--- config.mk ---
export PLATFORM = ihp-sg13g2
export DESIGN_NAME = scurve_test_sequencer
export DESIGN_NICKNAME = d
export VERILOG_FILES = /design/src/rtl/scurve_test_sequencer_pkg.sv /design/src/rtl/scurve_edge_detect.sv /design/src/rtl/scurve_test_sequencer.sv
export SDC_FILE = /design/constraint.sdc
export NUM_CORES = 1
export LEC_CHECK = 0
export BUFFER_PORTS_ARGS = -buffer_cell sg13g2_buf_2
export CORE_ASPECT_RATIO = 0.75
export CORE_UTILIZATION = 50
export CTS_BUF_LIST = sg13g2_buf_4 sg13g2_buf_8
export DETAILED_ROUTE_END_ITERATION = 10
export PLACE_DENSITY_LB_ADDON = 0.12
export SYNTH_ARGS = -nofsm -noshare
export SYNTH_HDL_FRONTEND = slang
export SYNTH_SLANG_ARGS = --single-unit
--- constraint.sdc ---
create_clock -name Clk -period 5.1 [get_ports Clk]
set_input_delay 0.255 -clock Clk [delete_from_list [all_inputs] [get_ports Clk]]
set_output_delay 0.255 -clock Clk [all_outputs]
set_load 0.02 [all_outputs]
--- src/rtl/scurve_test_sequencer_pkg.sv ---
`default_nettype none
// ============================================================================
// Module   : scurve_test_sequencer_pkg
// Brief    : Shared state encoding, header tag and default sizes for the
//            S-curve test sequencer (optional header feature: SCURVE_HEADER_EN).
// Revision : 1.0 - initial release
// ============================================================================
package scurve_test_sequencer_pkg;

    localparam int c_CHN_NUM_DEF = 64;
    localparam int c_DAC_W_DEF   = 10;

    localparam logic [7:0] c_HDR_TAG = 8'hA5;

    localparam int c_STATE_W = 3;

    localparam logic [c_STATE_W-1:0] c_ST_IDLE      = 3'd0;
    localparam logic [c_STATE_W-1:0] c_ST_CFG       = 3'd1;
    localparam logic [c_STATE_W-1:0] c_ST_CFG_WAIT  = 3'd2;
    localparam logic [c_STATE_W-1:0] c_ST_HEADER    = 3'd3;
    localparam logic [c_STATE_W-1:0] c_ST_TEST      = 3'd4;
    localparam logic [c_STATE_W-1:0] c_ST_TEST_WAIT = 3'd5;
    localparam logic [c_STATE_W-1:0] c_ST_NEXT      = 3'd6;
    localparam logic [c_STATE_W-1:0] c_ST_DONE      = 3'd7;

    typedef enum logic [c_STATE_W-1:0] {
        ST_IDLE      = c_ST_IDLE,
        ST_CFG       = c_ST_CFG,
        ST_CFG_WAIT  = c_ST_CFG_WAIT,
        ST_HEADER    = c_ST_HEADER,
        ST_TEST      = c_ST_TEST,
        ST_TEST_WAIT = c_ST_TEST_WAIT,
        ST_NEXT      = c_ST_NEXT,
        ST_DONE      = c_ST_DONE
    } state_t;

endpackage
`default_nettype wire

--- src/rtl/scurve_edge_detect.sv ---
`default_nettype none
// ============================================================================
// Module   : scurve_edge_detect
// Brief    : Registered rising-edge detector; rise is high while sig_in is 1
//            and its previous-cycle sample was 0.
// Revision : 1.0 - initial release
// ============================================================================
module scurve_edge_detect (
    input  logic Clk,
    input  logic reset_n,
    input  logic sig_in,
    output logic rise
);

    logic r_prev;

    always_ff @(posedge Clk or negedge reset_n) begin
        if (!reset_n) begin
            r_prev <= 1'b0;
        end else begin
            r_prev <= sig_in;
        end
    end

    assign rise = sig_in & ~r_prev;

endmodule
`default_nettype wire

--- src/rtl/scurve_test_sequencer.sv ---
`default_nettype none
// ============================================================================
// Module   : scurve_test_sequencer
// Brief    : Sweeps threshold DAC codes (outer loop) and channels (inner loop),
//            configuring slow control and launching one S-curve test per point.
//            Optional header words to the data FIFO: define SCURVE_HEADER_EN.
// Revision : 1.0 - initial release
// ============================================================================
module scurve_test_sequencer
    import scurve_test_sequencer_pkg::*;
#(
    parameter int CHN_NUM = c_CHN_NUM_DEF,
    parameter int DAC_W   = c_DAC_W_DEF
) (
    input  logic             Clk,
    input  logic             reset_n,
    input  logic             Test_Start,
    input  logic             Test_Stop,
    input  logic             Single_Chn_Mode,
    input  logic [5:0]       Single_Chn,
    input  logic [DAC_W-1:0] DAC_Start,
    input  logic [DAC_W-1:0] DAC_Stop,
    input  logic [DAC_W-1:0] DAC_Step,
    output logic             Cfg_Req,
    output logic [5:0]       Cfg_Chn,
    output logic [DAC_W-1:0] Cfg_DAC,
    input  logic             Cfg_Done,
    output logic             Chn_Test_Start,
    input  logic             One_Channel_Done,
    output logic [15:0]      Header_Data,
    output logic             Header_wr_en,
    output logic             Busy,
    output logic             All_Done
);

    localparam logic [5:0] c_LAST_CHN = 6'(CHN_NUM - 1);

    state_t           r_state;
    state_t           w_state_nxt;
    logic [5:0]       r_chn;
    logic [5:0]       w_chn_nxt;
    logic [DAC_W-1:0] r_dac;
    logic [DAC_W-1:0] w_dac_nxt;
    logic             r_single;
    logic [5:0]       r_single_chn;
    logic [DAC_W-1:0] r_dac_stop;
    logic [DAC_W-1:0] r_dac_step;
    logic [DAC_W-1:0] w_step_eff;
    logic [DAC_W:0]   w_dac_sum;
    logic             w_launch;
    logic             w_start_rise;
    logic             w_done_rise;

    scurve_edge_detect u_start_edge (
        .Clk     (Clk),
        .reset_n (reset_n),
        .sig_in  (Test_Start),
        .rise    (w_start_rise)
    );

    // Tracks One_Channel_Done every cycle, so a level already high when TEST
    // is entered never looks like a fresh completion.
    scurve_edge_detect u_done_edge (
        .Clk     (Clk),
        .reset_n (reset_n),
        .sig_in  (One_Channel_Done),
        .rise    (w_done_rise)
    );

    always_ff @(posedge Clk or negedge reset_n) begin
        if (!reset_n) begin
            r_state      <= ST_IDLE;
            r_chn        <= '0;
            r_dac        <= '0;
            r_single     <= 1'b0;
            r_single_chn <= '0;
            r_dac_stop   <= '0;
            r_dac_step   <= '0;
        end else begin
            r_state <= w_state_nxt;
            r_chn   <= w_chn_nxt;
            r_dac   <= w_dac_nxt;
            if (w_launch) begin
                r_single     <= Single_Chn_Mode;
                r_single_chn <= Single_Chn;
                r_dac_stop   <= DAC_Stop;
                r_dac_step   <= DAC_Step;
            end
        end
    end

`ifdef SCURVE_HEADER_EN
    logic r_hdr_idx;

    always_ff @(posedge Clk or negedge reset_n) begin
        if (!reset_n) begin
            r_hdr_idx <= 1'b0;
        end else if (r_state == ST_HEADER && !Test_Stop) begin
            r_hdr_idx <= ~r_hdr_idx;
        end else begin
            r_hdr_idx <= 1'b0;
        end
    end
`endif

    // One extra bit on the sum keeps codes near full scale from wrapping low.
    assign w_step_eff = (r_dac_step == '0) ? DAC_W'(1) : r_dac_step;
    assign w_dac_sum  = {1'b0, r_dac} + {1'b0, w_step_eff};

    always_comb begin
        w_state_nxt = r_state;
        w_chn_nxt   = r_chn;
        w_dac_nxt   = r_dac;
        w_launch    = 1'b0;

        if (r_state != ST_IDLE && Test_Stop) begin
            w_state_nxt = ST_IDLE;
        end else begin
            unique case (r_state)
                ST_IDLE: begin
                    if (w_start_rise) begin
                        w_launch    = 1'b1;
                        w_dac_nxt   = DAC_Start;
                        w_chn_nxt   = Single_Chn_Mode ? Single_Chn : 6'd0;
                        w_state_nxt = (DAC_Start > DAC_Stop) ? ST_DONE : ST_CFG;
                    end
                end
                ST_CFG: begin
                    w_state_nxt = ST_CFG_WAIT;
                end
                ST_CFG_WAIT: begin
                    if (Cfg_Done) begin
`ifdef SCURVE_HEADER_EN
                        w_state_nxt = ST_HEADER;
`else
                        w_state_nxt = ST_TEST;
`endif
                    end
                end
`ifdef SCURVE_HEADER_EN
                ST_HEADER: begin
                    if (r_hdr_idx) begin
                        w_state_nxt = ST_TEST;
                    end
                end
`endif
                ST_TEST: begin
                    w_state_nxt = ST_TEST_WAIT;
                end
                ST_TEST_WAIT: begin
                    if (w_done_rise) begin
                        w_state_nxt = ST_NEXT;
                    end
                end
                ST_NEXT: begin
                    if (!r_single && r_chn < c_LAST_CHN) begin
                        w_chn_nxt   = r_chn + 6'd1;
                        w_state_nxt = ST_CFG;
                    end else begin
                        w_chn_nxt = r_single ? r_single_chn : 6'd0;
                        if (w_dac_sum > {1'b0, r_dac_stop}) begin
                            w_state_nxt = ST_DONE;
                        end else begin
                            w_dac_nxt   = w_dac_sum[DAC_W-1:0];
                            w_state_nxt = ST_CFG;
                        end
                    end
                end
                ST_DONE: begin
                    w_state_nxt = ST_IDLE;
                end
                default: begin
                    w_state_nxt = ST_IDLE;
                end
            endcase
        end
    end

    assign Cfg_Req        = (r_state == ST_CFG) || (r_state == ST_CFG_WAIT);
    assign Chn_Test_Start = (r_state == ST_TEST) || (r_state == ST_TEST_WAIT);
    assign Busy           = (r_state != ST_IDLE);
    assign All_Done       = (r_state == ST_DONE);
    assign Cfg_Chn        = r_chn;
    assign Cfg_DAC        = r_dac;

`ifdef SCURVE_HEADER_EN
    assign Header_wr_en = (r_state == ST_HEADER);
    assign Header_Data  = !Header_wr_en ? 16'd0 :
                          r_hdr_idx     ? 16'(r_dac) :
                                          {c_HDR_TAG, 2'b00, r_chn};
`else
    assign Header_wr_en = 1'b0;
    assign Header_Data  = 16'd0;
`endif

endmodule
`default_nettype wire

Word level (Yosys, flattened, before mapping)
Cells that the tools add are included.
{"block": "op_classes", "n_addsub": 2, "magnitude_cmp": 3, "eq_ne": 12, "mux": 21, "bitwise_logic": 5, "reduce_logical": 12}
{"op": "$mux W10", "n": 4}
{"op": "$mux W6", "n": 4}
{"op": "$mux W3", "n": 7}
{"op": "$pmux W10 S2", "n": 1}
{"op": "$pmux W3 S6", "n": 1}
{"op": "$eq A3 B3 Y1 const B", "n": 4}
{"op": "$pmux W6 S2", "n": 1}
{"op": "$add A10 B10 Y11", "n": 1}
{"op": "$gt A11 B10 Y1", "n": 1}
{"op": "$gt A10 B10 Y1", "n": 1}
{"op": "$logic_not A10 Y1", "n": 1}
{"op": "$add A6 B1 Y6 const B", "n": 1}
{"op": "$lt A6 B6 Y1 const B", "n": 1}
{"op": "$ne A3 B2 Y1 const B", "n": 2}
{"op": "$reduce_and A3 Y1", "n": 2}
{"op": "$reduce_and A5 Y1", "n": 1}
{"op": "$ne A2 B2 Y1 const B", "n": 2}
{"op": "$eq A3 B1 Y1 const B", "n": 1}
{"op": "$eq A3 B2 Y1 const B", "n": 1}
{"op": "$logic_not A3 Y1", "n": 1}
{"op": "$mux W1", "n": 3}
{"op": "$ne A3 B3 Y1 const B", "n": 1}
{"op": "$not A1 Y1", "n": 3}
{"op": "$reduce_bool A3 Y1", "n": 1}
{"op": "6 further kinds", "n": 9}
{"block": "word_totals", "register_bits": 48, "inputBits": 43, "wordCells": 64}

Longest topological paths before layout
Gate-level depths: netlist of run 1.
{"block": "logic_depth", "word_depth": 8, "depth_mapped": 16, "mapped_depth_nobuf": 12}

Hierarchy
Synthesis of run 1 repeated with hierarchy kept, for this count alone.
{"block": "hier_totals", "cells_unflattened": 423, "hier_area_um2": 6162.9}
{"module": "scurve_test_sequencer", "n_inst": 1, "cells_per_inst": 419, "area_each_um2": 6039.5, "seq_area_each_um2": 2253.5}
{"module": "scurve_edge_detect", "n_inst": 2, "cells_per_inst": 2, "area_each_um2": 61.7, "seq_area_each_um2": 49.0}

Worst setup path before layout of run 1
Ideal clock, no wire load.
{"block": "synth_path", "path_kind": "register -> register", "startpoint": "reg r_dac[1], in the netlist Cfg_DAC[1]", "endpoint": "reg r_dac[7], in the netlist Cfg_DAC[7]", "setup_ns": 0.123, "arrival_time_ns": 2.257, "path_slack_ns": 2.721, "path_stages_with_launch": 17, "period_less_slack_ns": 2.379, "path_cell_list": "dfrbpq_1 -> buf_4 -> a22oi_1 -> or3_1 -> buf_8 -> a21oi_2 -> a221oi_1 -> mux2_1 -> or3_2 -> a221oi_1 -> or4_1 -> a221oi_1 -> o21ai_1 -> buf_4 -> and2_1 -> buf_8 -> mux2_1"}
{"block": "synth_between", "elab_chain_cells": 4, "elab_cells_between_ends": 7, "cone_classes": "add/sub (1); order compare (1); eq/ne (1); mux (3); reduce/logical (1)"}
{"element": "start, declared", "line_no": "scurve_test_sequencer.sv:42", "source": "logic [DAC_W-1:0] r_dac;"}
{"element": "start signal, assigned", "line_no": "scurve_test_sequencer.sv:82", "source": "r_dac <= w_dac_nxt;"}
{"element": "$add A10 B10 Y11 *", "line_no": "scurve_test_sequencer.sv:108", "source": "assign w_dac_sum = {1'b0, r_dac} + {1'b0, w_step_eff};"}
{"element": "$gt A11 B10 Y1 or $mux W10 (tied branches)", "line_no": "scurve_test_sequencer.sv:161", "source": "if (w_dac_sum > {1'b0, r_dac_stop}) begin"}
{"element": "$ne A2 B2 Y1 (no source line) or $mux W10 (tied branches)"}
{"element": "$reduce_and A5 Y1 (no source line) or $pmux W10 S2 (tied branches)"}
Mark *: on every way between the ends. The rest lies on a longest branch, timed or not. The select of a mux whose other input is x is not followed.
A chain may end at the register's enable or synchronous reset.

Final worst setup path of run 1
{"block": "layout_path", "startpoint": "reg r_dac_step[1]", "endpoint": "reg r_dac[5], in the netlist Cfg_DAC[5]"}
{"block": "layout_between", "elab_chain_cells": 6, "elab_cells_between_ends": 9, "cone_classes": "add/sub (1); order compare (1); eq/ne (1); mux (4); reduce/logical (2)"}
{"element": "start, declared", "line_no": "scurve_test_sequencer.sv:47", "source": "logic [DAC_W-1:0] r_dac_step;"}
{"element": "start signal, assigned", "line_no": "scurve_test_sequencer.sv:87", "source": "r_dac_step <= DAC_Step;"}
{"element": "$logic_not A10 Y1", "line_no": "scurve_test_sequencer.sv:107", "source": "assign w_step_eff = (r_dac_step == '0) ? DAC_W'(1) : r_dac_step;"}
{"element": "$mux W10 *", "line_no": "scurve_test_sequencer.sv:107"}
{"element": "$add A10 B10 Y11 *", "line_no": "scurve_test_sequencer.sv:108"}
{"element": "$gt A11 B10 Y1 or $mux W10 (tied branches)", "line_no": "scurve_test_sequencer.sv:161"}
{"element": "$ne A2 B2 Y1 (no source line) or $mux W10 (tied branches)"}
{"element": "$reduce_and A5 Y1 (no source line) or $pmux W10 S2 (tied branches)"}
Marks and branches as above.

==> out/results.tsv, run 1 <==
stage	metric	value	unit
status	outcome	completed	
critical_path	cpPeakStageDelay	0.29	ns
clock_network	clock_tree_from_tritoncts	done	
timing	grt_setup_unrepaired	no	
floorplan	io_pins	80	
finish	num-nets-final	602	
timing	timing_worst_slew_pin_value	0.302	ns
placed_design	hpwlAfterDp	11700	µm
clock_network	clk_transition_reported_paths	0.05	ns
critical_path	timing.critical_path.to	Cfg_DAC[5]	
global_routing	antenna_found_initial	0	
timing	finalCriticalPeriod	2.67	ns
critical_path	timing.critical_path.slowest_stage_cell	sg13g2_a221oi_1	
synthesis	synth_cell_types	32	
power	netSwitchingFraction	39.4	%
critical_path	path_delay_family	compound AO/OA/AOI/OAI gates	
critical_path	worstPathRequired	5.23	ns
power	net_load_switching_power	814	µW
timing	hold_viol	0	
global_routing	grt.overflow.total	0	
power	share_comb_of_total_power	49.8	%
critical_path	critPathKind	reg2reg	
clock_network	cts.sink_count	48	
critical_path	startpoint_type	flop	
hold_path	hold_path.startpoint	One_Channel_Done	
flow_run	max-cap-violations	0	
critical_path	endpoint_kind	flop	
timing	setup_total_negative_slack	0	ns
global_routing	grt_pass1_wl	23000	µm
synthesis	synthSimpleGateAreaFrac	25.7	%
timing	timing.clock.skew	0.00533	ns
power	cellInternalPower	1250	µW
synthesis	synthXorXnorAreaFrac	5.19	%
routing	detail_route.wirelength	14500	µm
timing	maxSlewHeadroom	88.0	%
critical_path	worstSetupPathDepth	14	
floorplan	well_tap_count	0	
synthesis	yosysSeqAreaShare	35.0	%
critical_path	critical_path.reg2reg.startpoint	r_dac_step[1]	
routing	route.detailed.drc	0	
critical_path	cp_num_buf_inv	2	
power	vdd_drop_max	3.35	mV
placed_design	routability_congestion_estimate_from_global_placement	0.533	
critical_path	worst-r2r-cell-count	14	
power	design_power_total	2070	µW
global_routing	grt.total_usage	8.74	%
floorplan	placement_rows	26	
finish	syn_to_final_growth	8.57	%
hold_path	hold_class	in2reg	
synthesis	synth.top_cell.area_share	35.0	%
placed_design	place_area	7160	µm²
floorplan	die_w	169	µm
routing	metal3WireLength	6850	µm
critical_path	rrSetupSlack	2.43	ns
clock_network	buffer_levels_on_the_longest_clock_path	2	
timing	drv_slew	0	
critical_path	beginning_of_the_critical_path	r_dac_step[1]	
synthesis	synthTopCellsByArea	sg13g2_dfrbpq_1, sg13g2_mux2_1, sg13g2_o21ai_1, sg13g2_nor2_1, sg13g2_buf_1	
global_routing	grt_pass1_vias	3699	
floorplan	coreArea	13100	µm²
floorplan	dieArea	22800	µm²
finish	final_core_utilization	55.6	%
clock_network	cts-root-buf	sg13g2_buf_4	
timing	fanout_violations	0	
critical_path	timing.critical_path.cells	buf_1, a22oi_1, or3_1, a21oi_2, a221oi_1, mux2_1, or3_2, a221oi_1, or4_1, a221oi_1, o21ai_1, and2_1, buf_1, mux2_1	
power	power_frac_clock	7.5	%
critical_path	worst_ep_arrival_time	2.80	ns
clock_network	cts_setup_buffers	0	
routing	detail_route.first_pass.iterations	5	
routing	vias_per_cell	6.46	
synthesis	yosysWarningCount	1	
synthesis	mappedNetlistArea	6710	µm²
routing	drtIter0Drc	240	
routing	routed-via-count	3596	
clock_network	clk-insertion-delay-late	0.24	ns
finish	post_route_cells_drive_above_1_share	13.5	%
floorplan	start_util	51.2	%
timing	min_period_over_period	52.4	%
clock_network	cts_max_level	3	
synthesis	largest_family_of_logic_cells_by_synthesized_area	simple AND/OR/NAND/NOR gates	
synthesis	post_synth_inst_count	491	
routing	detail_route.wl_per_cell	26.0	µm
floorplan	die_y	135	µm
routing	wirelength_metal2	7030	µm
critical_path	rr_endpoint	Cfg_DAC[5]	
clock_network	cts_repair_resize_count	0	
synthesis	syn_avg_cell_area	13.7	µm²
clock_network	cts_made_buffers	9	
timing	timing.final.setup_violations	0	
global_routing	largest_net_degree_at_the_start_of_global_routing	9	
power	pwr_density_cell	283	nW/µm²
synthesis	synth_compound_gate_area_share	17.5	%
synthesis	synth.largest_area_cell	sg13g2_dfrbpq_1	
power	p_leak	0.395	µW
finish	antennaDiodeCount	0	
critical_path	worstPathMaxFanout	8	
power	part_of_the_power_in_registers	42.7	%
placed_design	portBuffers	62	
synthesis	synth.ff_latch_count	48	
routing	wire_length_on_metal4	580	µm
routing	drt.antenna.violating_nets	0	
timing	achievable-frequency	0.374	GHz
clock_network	postCtsHoldBufs	0	
synthesis	synth.area.mux_share	7.30	%
finish	final_cell_area	7290	µm²
critical_path	worst_path_most_repeated_cell	sg13g2_a221oi_1	
[power by group through the flow]
stage          Combinational [µW]  Clock (µW)  Sequential [µW]
4_1_cts                      1020         157              882
5_1_grt                      1150         171              905
3_5_place_dp                 1020           0              889
3_3_place_gp                  998           0              885
6_report                     1030         154              882
2_1_floorplan                 839           0              835
[per-stage QoR]
| step | hold WS (ns) | worst slack (ns) | cells |
|---|---|---|---|
| 5_1_grt | 0.0840 | 2.22 | 557 |
| 3_3_place_gp | 0.277 | 2.55 | 548 |
| 6_report | 0.108 | 2.43 | 557 |
| 4_1_cts | 0.0978 | 2.44 | 557 |
| 2_1_floorplan | 0.263 | 2.72 | 507 |
| 3_5_place_dp | 0.285 | 2.45 | 548 |
[final cells by class]
class	count	area (µm²)
fillers	761	5830
multi-input cells	362	3740
flip-flops and latches	48	2350
repair buffers	93	787
inverters	28	154
clock buffers	9	131
tie cells	17	123
[synth_stat cells, drive strengths merged]
library cell and number:
and2 8, nand2b 17, nor2b 12, nor4 6, and3 3, or2 8
inv 28, xor2 11, nand4 7, a21o 8, a21oi 35, or3 4
a22oi 16, buf 52, o21ai 47, nor2 44, or4 4, dfrbpq 48
a221oi 10, nor3 15, tielo 1, nand3b 7, mux2 27, xnor2 13
nand2 33, nand3 27
[how the worst min path moves through the flow]
stage	endpoint	slack, ns	cells past startpoint
global route	u_done_edge.r_prev	0.08	1
detailed placement	r_dac_stop[9]	0.28	2
CTS	u_done_edge.r_prev	0.1	1
floorplan	r_dac_stop[9]	0.26	2
global placement	r_dac_stop[9]	0.28	2
finish	u_done_edge.r_prev	0.11	1
[placed cells by master, fill, tap and decap left out]
| cell | synthesis | routed |
|---|---|---|
| sg13g2_and2_1 | 8 | 8 |
| sg13g2_a21oi_1 | 33 | 33 |
| sg13g2_nand3_1 | 27 | 27 |
| sg13g2_buf_2 | 2 | 62 |
| sg13g2_xor2_1 | 11 | 11 |
| sg13g2_a221oi_1 | 10 | 10 |
| sg13g2_or3_1 | 3 | 3 |
| sg13g2_nor2b_1 | 12 | 12 |
| sg13g2_a21oi_2 | 2 | 2 |
| sg13g2_nor3_1 | 15 | 15 |
| sg13g2_nor2_1 | 44 | 44 |
| sg13g2_or4_1 | 4 | 4 |
| sg13g2_or2_1 | 8 | 8 |
| sg13g2_nand3b_1 | 7 | 7 |
| sg13g2_nor4_1 | 6 | 6 |
| sg13g2_inv_1 | 27 | 27 |
| sg13g2_dfrbpq_1 | 48 | 48 |
| sg13g2_buf_1 | 43 | 31 |
| sg13g2_or3_2 | 1 | 1 |
| sg13g2_and3_1 | 3 | 3 |
| sg13g2_buf_4 | 4 | 9 |
| sg13g2_inv_2 | 1 | 1 |
| sg13g2_o21ai_1 | 47 | 47 |
| sg13g2_xnor2_1 | 13 | 13 |
| sg13g2_tielo | 1 | 17 |
| sg13g2_a21o_1 | 8 | 8 |
| sg13g2_a22oi_1 | 16 | 16 |
| sg13g2_mux2_1 | 27 | 27 |
| sg13g2_nand2_1 | 33 | 33 |
| sg13g2_nand2b_1 | 17 | 17 |
| sg13g2_nand4_1 | 7 | 7 |
[kinds of logic (layout without fill, tap and decap cells)]
| kind of cell | after synthesis | after routing |
|---|---|---|
| and+or+nand+nor | 195 | 195 |
| AOI/OAI and AO/OA | 116 | 116 |
| buffers and inverters | 80 | 130 |
| DFF | 48 | 48 |
| muxes | 27 | 27 |
| xor gates and xnor gates | 24 | 24 |
| other | 1 | 17 |
[per-layer routing]
metal | vias to the layer above | share of wire [%] | global-route usage [%]
Metal5 | - | 0.028 | 0
Metal2 | 1635 | 49 | 20.8
Metal1 | 1832 | - | -
Metal4 | 2 | 4.0 | 0.475
Metal3 | 127 | 47 | 14.5
[registers in the layout, summed over array words and instances (netlist names)]
name                 flops
r_dac_stop              10
Cfg_Chn                  6
Cfg_DAC                 10
u_start_edge.r_prev      1
u_done_edge.r_prev       1
r_single_chn             6
r_dac_step              10
r_single                 1
r_state                  3
Power figures use the tool's default switching activity.
==> run 2: changes to the inputs <==
Clock period 5.1 ns to 2.7 ns, I/O delays scaled along.
==> out/results.tsv, run 2 (synthesis gave the netlist of run 1 again) <==
stage	metric	value	unit
timing	min_period_over_period	91.1	%
critical_path	cpPeakStageDelay	0.25	ns
critical_path	timing.critical_path.cells	nor4_1, and3_1, a21o_1, a221oi_1, buf_2, mux2_1, or3_2, a221oi_1, or4_1, a221oi_1, o21ai_1, and2_1, buf_1, a22oi_1	
power	p_leak	0.392	µW
power	vdd_drop_max	21.1	mV
status	outcome	completed	
critical_path	startpoint_type	flop	
global_routing	grt.overflow.total	0	
clock_network	cts_made_buffers	9	
timing	maxSlewHeadroom	88.9	%
floorplan	well_tap_count	0	
routing	detail_route.first_pass.iterations	4	
timing	achievable-frequency	0.407	GHz
global_routing	antenna_found_initial	0	
floorplan	placement_rows	26	
timing	finalCriticalPeriod	2.46	ns
routing	detail_route.wirelength	14500	µm
timing	timing.clock.skew	0.00970	ns
placed_design	place_area	7170	µm²
floorplan	dieArea	22800	µm²
hold_path	hold_class	in2reg	
routing	route.detailed.drc	0	
floorplan	coreArea	13100	µm²
routing	vias_per_cell	6.31	
floorplan	die_w	169	µm
routing	drt.antenna.violating_nets	0	
timing	timing_worst_slew_pin_value	0.277	ns
critical_path	rrSetupSlack	0.24	ns
timing	fanout_violations	0	
floorplan	die_y	135	µm
timing	hold_viol	0	
finish	syn_to_final_growth	9.41	%
critical_path	worst_path_most_repeated_cell	sg13g2_a221oi_1	
critical_path	worst_ep_arrival_time	2.58	ns
clock_network	cts.sink_count	48	
finish	antennaDiodeCount	0	
critical_path	worstPathRequired	2.82	ns
clock_network	cts_max_level	3	
clock_network	cts-root-buf	sg13g2_buf_4	
finish	final_cell_mix	sg13g2_buf_2, sg13g2_dfrbpq_1, sg13g2_o21ai_1	
finish	layout_commonest_cell	sg13g2_buf_2	
routing	routed-via-count	3548	
placed_design	routability_congestion_estimate_from_global_placement	0.544	
finish	final.fill_count	761	
critical_path	cp_num_buf_inv	2	
timing	grt_setup_unrepaired	no	
finish	finish.cell_count_without_fillers	562	
timing	setup_total_negative_slack	0	ns
critical_path	worstPathMaxFanout	7	
placed_design	hpwlAfterDp	11700	µm
timing	drv_slew	0	
critical_path	path_delay_family	simple AND/OR/NAND/NOR gates	
clock_network	clock_tree_from_tritoncts	done	
timing	timing.final.setup_violations	0	
placed_design	portBuffers	62	
floorplan	start_util	51.2	%
routing	detail_route.wl_per_cell	25.8	µm
power	design_power_total	3930	µW
flow_run	max-cap-violations	0	
finish	final_cell_area	7340	µm²
global_routing	grt.total_usage	8.82	%
clock_network	buffer_levels_on_the_longest_clock_path	2	
global_routing	largest_net_degree_at_the_start_of_global_routing	9	
power	pwr_density_cell	535	nW/µm²
global_routing	grt_pass1_vias	3664	
finish	num-nets-final	607	
global_routing	grt_pass1_wl	23000	µm
critical_path	critPathKind	reg2reg	
finish	post_route_cells_drive_above_1_share	13.5	%
routing	drtIter0Drc	226	
critical_path	timing.critical_path.slowest_stage_cell	sg13g2_nor4_1	
floorplan	io_pins	80	
clock_network	clk_transition_reported_paths	0.05	ns
finish	final_core_utilization	56.0	%
clock_network	cts_repair_resize_count	0	
critical_path	endpoint_kind	flop	
clock_network	clk-insertion-delay-late	0.24	ns
placed_design	dpl.cell_count	550	
[run 2: changes by cell type in the layout (fill, tap and decap cells not counted), sizes merged]
cell / change
buf: +3
dlygate4sd3: +2
[run 2: metrics by stage]
stage	worst slack, ns	hold WS [ns]
6_report	0.241	0.0789
5_1_grt	0.0427	0.0578
4_1_cts	0.214	0.0655
3_5_place_dp	0.237	0.234
3_3_place_gp	0.345	0.233
2_1_floorplan	0.321	0.167
[run 2: path summary, 6_finish.rpt]
check | from | endpoint | cells past startpoint
hold / removal | DAC_Step[7] | r_dac_step[7] | 2
setup reg to reg | r_dac_step[2] | Cfg_DAC[2] | 14
setup / recovery | r_dac_step[2] | Cfg_DAC[2] | 14
hold reg to reg | r_dac_stop[9] | r_dac_stop[9] | 2
max in group asynchronous | reset_n | Cfg_DAC[6] | 4
min in group asynchronous | reset_n | r_dac_stop[2] | 1
[run 2: where the power goes]
| group | total (µW) | switching, µW | internal [µW] |
|---|---|---|---|
| Combinational | 1980 | 1120 | 855 |
| Clock | 289 | 166 | 123 |
| Sequential | 1660 | 262 | 1400 |
[run 2: cell type report]
type | instances | area (µm²) | share of cell area, %
multi-input cells | 362 | 3740 | 50.9
flip-flops and latches | 48 | 2350 | 32.0
repair buffers | 98 | 844 | 11.5
inverters | 28 | 154 | 2.10
clock buffers | 9 | 131 | 1.78
tie cells | 17 | 123 | 1.68
[run 2: metal layers]
layer / global-route usage [%] / routed length [µm]
Metal5: 0 / 0
Metal4: 0.330 / 624
Metal3: 15.1 / 7020
Metal2: 20.6 / 6870
[run 2: timing repair]
item                                    CTS  global route
hold endpoints to repair                  2             0
hold buffers                              2             0
setup buffers                             0             1
endpoints found under the setup margin    0             6
==> run 3: changes to the inputs <==
Clock period 2.7 ns to 3.2 ns, I/O delays scaled along.
==> out/results.tsv, run 3 (synthesis gave the netlist of run 1 again) <==
stage	metric	value	unit
placed_design	hpwlAfterDp	11700	µm
critical_path	worstPathRequired	3.33	ns
global_routing	grt.total_usage	8.76	%
timing	finalCriticalPeriod	2.70	ns
global_routing	grt_pass1_vias	3750	
hold_path	hold_class	in2reg	
floorplan	io_pins	80	
power	net_load_switching_power	1300	µW
power	cellInternalPower	2000	µW
global_routing	grt.overflow.total	0	
finish	final_cell_mix	sg13g2_buf_2, sg13g2_dfrbpq_1, sg13g2_o21ai_1	
power	share_comb_of_total_power	50.0	%
timing	fanout_violations	0	
critical_path	worst_ep_arrival_time	2.83	ns
critical_path	worst_path_most_repeated_cell	sg13g2_a221oi_1	
critical_path	beginning_of_the_critical_path	r_dac_step[1]	
placed_design	dpl.cell_count	548	
power	netSwitchingFraction	39.5	%
routing	drtIter0Drc	254	
critical_path	critical_path.reg2reg.startpoint	r_dac_step[1]	
routing	detail_route.wirelength	14600	µm
routing	vias_per_cell	6.43	
floorplan	die_w	169	µm
clock_network	cts_repair_resize_count	0	
global_routing	grt_pass1_wl	23200	µm
routing	detail_route.first_pass.iterations	4	
clock_network	cts.sink_count	48	
critical_path	critPathKind	reg2reg	
routing	drt.antenna.violating_nets	0	
critical_path	timing.critical_path.slowest_stage_cell	sg13g2_a221oi_1	
finish	layout_commonest_cell	sg13g2_buf_2	
floorplan	well_tap_count	0	
timing	min_period_over_period	84.4	%
clock_network	buffer_levels_on_the_longest_clock_path	2	
clock_network	cts-root-buf	sg13g2_buf_4	
hold_path	hold_path.startpoint	DAC_Step[5]	
routing	routed-via-count	3597	
critical_path	startpoint_type	flop	
power	power_frac_clock	7.5	%
floorplan	die_y	135	µm
finish	antennaDiodeCount	0	
floorplan	placement_rows	26	
finish	final.fill_count	749	
clock_network	clock_tree_from_tritoncts	done	
timing	hold_viol	0	
critical_path	cp_num_buf_inv	2	
timing	maxSlewHeadroom	86.9	%
floorplan	coreArea	13100	µm²
floorplan	start_util	51.2	%
critical_path	endpoint_kind	flop	
timing	setup_total_negative_slack	0	ns
power	pwr_density_cell	451	nW/µm²
power	vdd_drop_max	5.96	mV
clock_network	cts_made_buffers	9	
critical_path	path_delay_family	compound AO/OA/AOI/OAI gates	
finish	combined_area_of_the_multi_input_logic_cells	3740	µm²
placed_design	portBuffers	62	
timing	hold_slack	0.107	ns
timing	timing.final.setup_violations	0	
clock_network	clk-insertion-delay-late	0.24	ns
critical_path	worstPathMaxFanout	8	
finish	syn_to_final_growth	9.05	%
power	p_leak	0.397	µW
finish	num-nets-final	604	
routing	route.detailed.drc	0	
timing	achievable-frequency	0.370	GHz
power	part_of_the_power_in_registers	42.6	%
timing	drv_slew	0	
timing	timing.clock.skew	0.00984	ns
flow_run	max-cap-violations	0	
clock_network	clk_transition_reported_paths	0.05	ns
timing	timing_worst_slew_pin_value	0.329	ns
critical_path	cpPeakStageDelay	0.32	ns
placed_design	routability_congestion_estimate_from_global_placement	0.537	
global_routing	largest_net_degree_at_the_start_of_global_routing	9	
floorplan	dieArea	22800	µm²
global_routing	antenna_found_initial	0	
finish	post_route_cells_drive_above_1_share	13.4	%
status	outcome	completed	
timing	grt_setup_unrepaired	no	
critical_path	timing.critical_path.cells	buf_1, a22oi_1, or3_1, a21oi_2, a221oi_1, mux2_1, or3_2, a221oi_1, or4_1, a221oi_1, o21ai_1, and2_1, buf_1, mux2_1	
finish	final_core_utilization	55.8	%
finish	layout.area.seq	2350	µm²
clock_network	cts_max_level	3	
routing	detail_route.wl_per_cell	26.2	µm
finish	finish.cell_count_without_fillers	559	
-- run 3: power by group through the flow --
stage	Clock, µW	Combinational (µW)	Sequential, µW
global placement	0	1590	1410
detailed placement	0	1630	1420
CTS	251	1630	1410
global route	273	1830	1440
floorplan	0	1340	1330
finish	246	1650	1410
-- run 3: final timing paths --
kind,to,slack [ns],cells after the start
min,r_dac_step[5],0.11,2
min in group asynchronous,u_done_edge.r_prev,0.16,1
min reg2reg,r_dac_stop[9],0.30,2
max in group asynchronous,r_dac_stop[8],2.10,5
max reg2reg,Cfg_DAC[5],0.50,14
max,Cfg_DAC[5],0.50,14
-- run 3: area by class of cell --
cell class              count  area share (%)
repair buffers             95            11.2
flip-flops and latches     48            32.1
inverters                  28            2.11
clock buffers               9            1.78
tie cells                  17            1.69
multi-input cells         362            51.1
-- run 3: through the flow --
stage / cell area [µm²] / setup slack (ns) / total power [µW]
floorplan: 6830 / 0.821 / 2670
detailed placement: 7160 / 0.536 / 3040
CTS: 7290 / 0.524 / 3290
global route: 7320 / 0.326 / 3540
global placement: 7160 / 0.654 / 3000
finish: 7320 / 0.498 / 3300
-- run 3: metal layers --
| layer | wire length, µm | track usage [%] | vias up |
|---|---|---|---|
| Metal3 | 6960 | 14.8 | 89 |
| Metal1 | - | - | 1834 |
| Metal2 | 7330 | 21.0 | 1672 |
| Metal5 | 1 | 0 | - |
| Metal4 | 340 | 0.0206 | 2 |
-- run 3: timing repair --
item	in CTS	in global routing
endpoints found under the hold margin	0	2
setup buffers	0	0
hold buffers	0	2
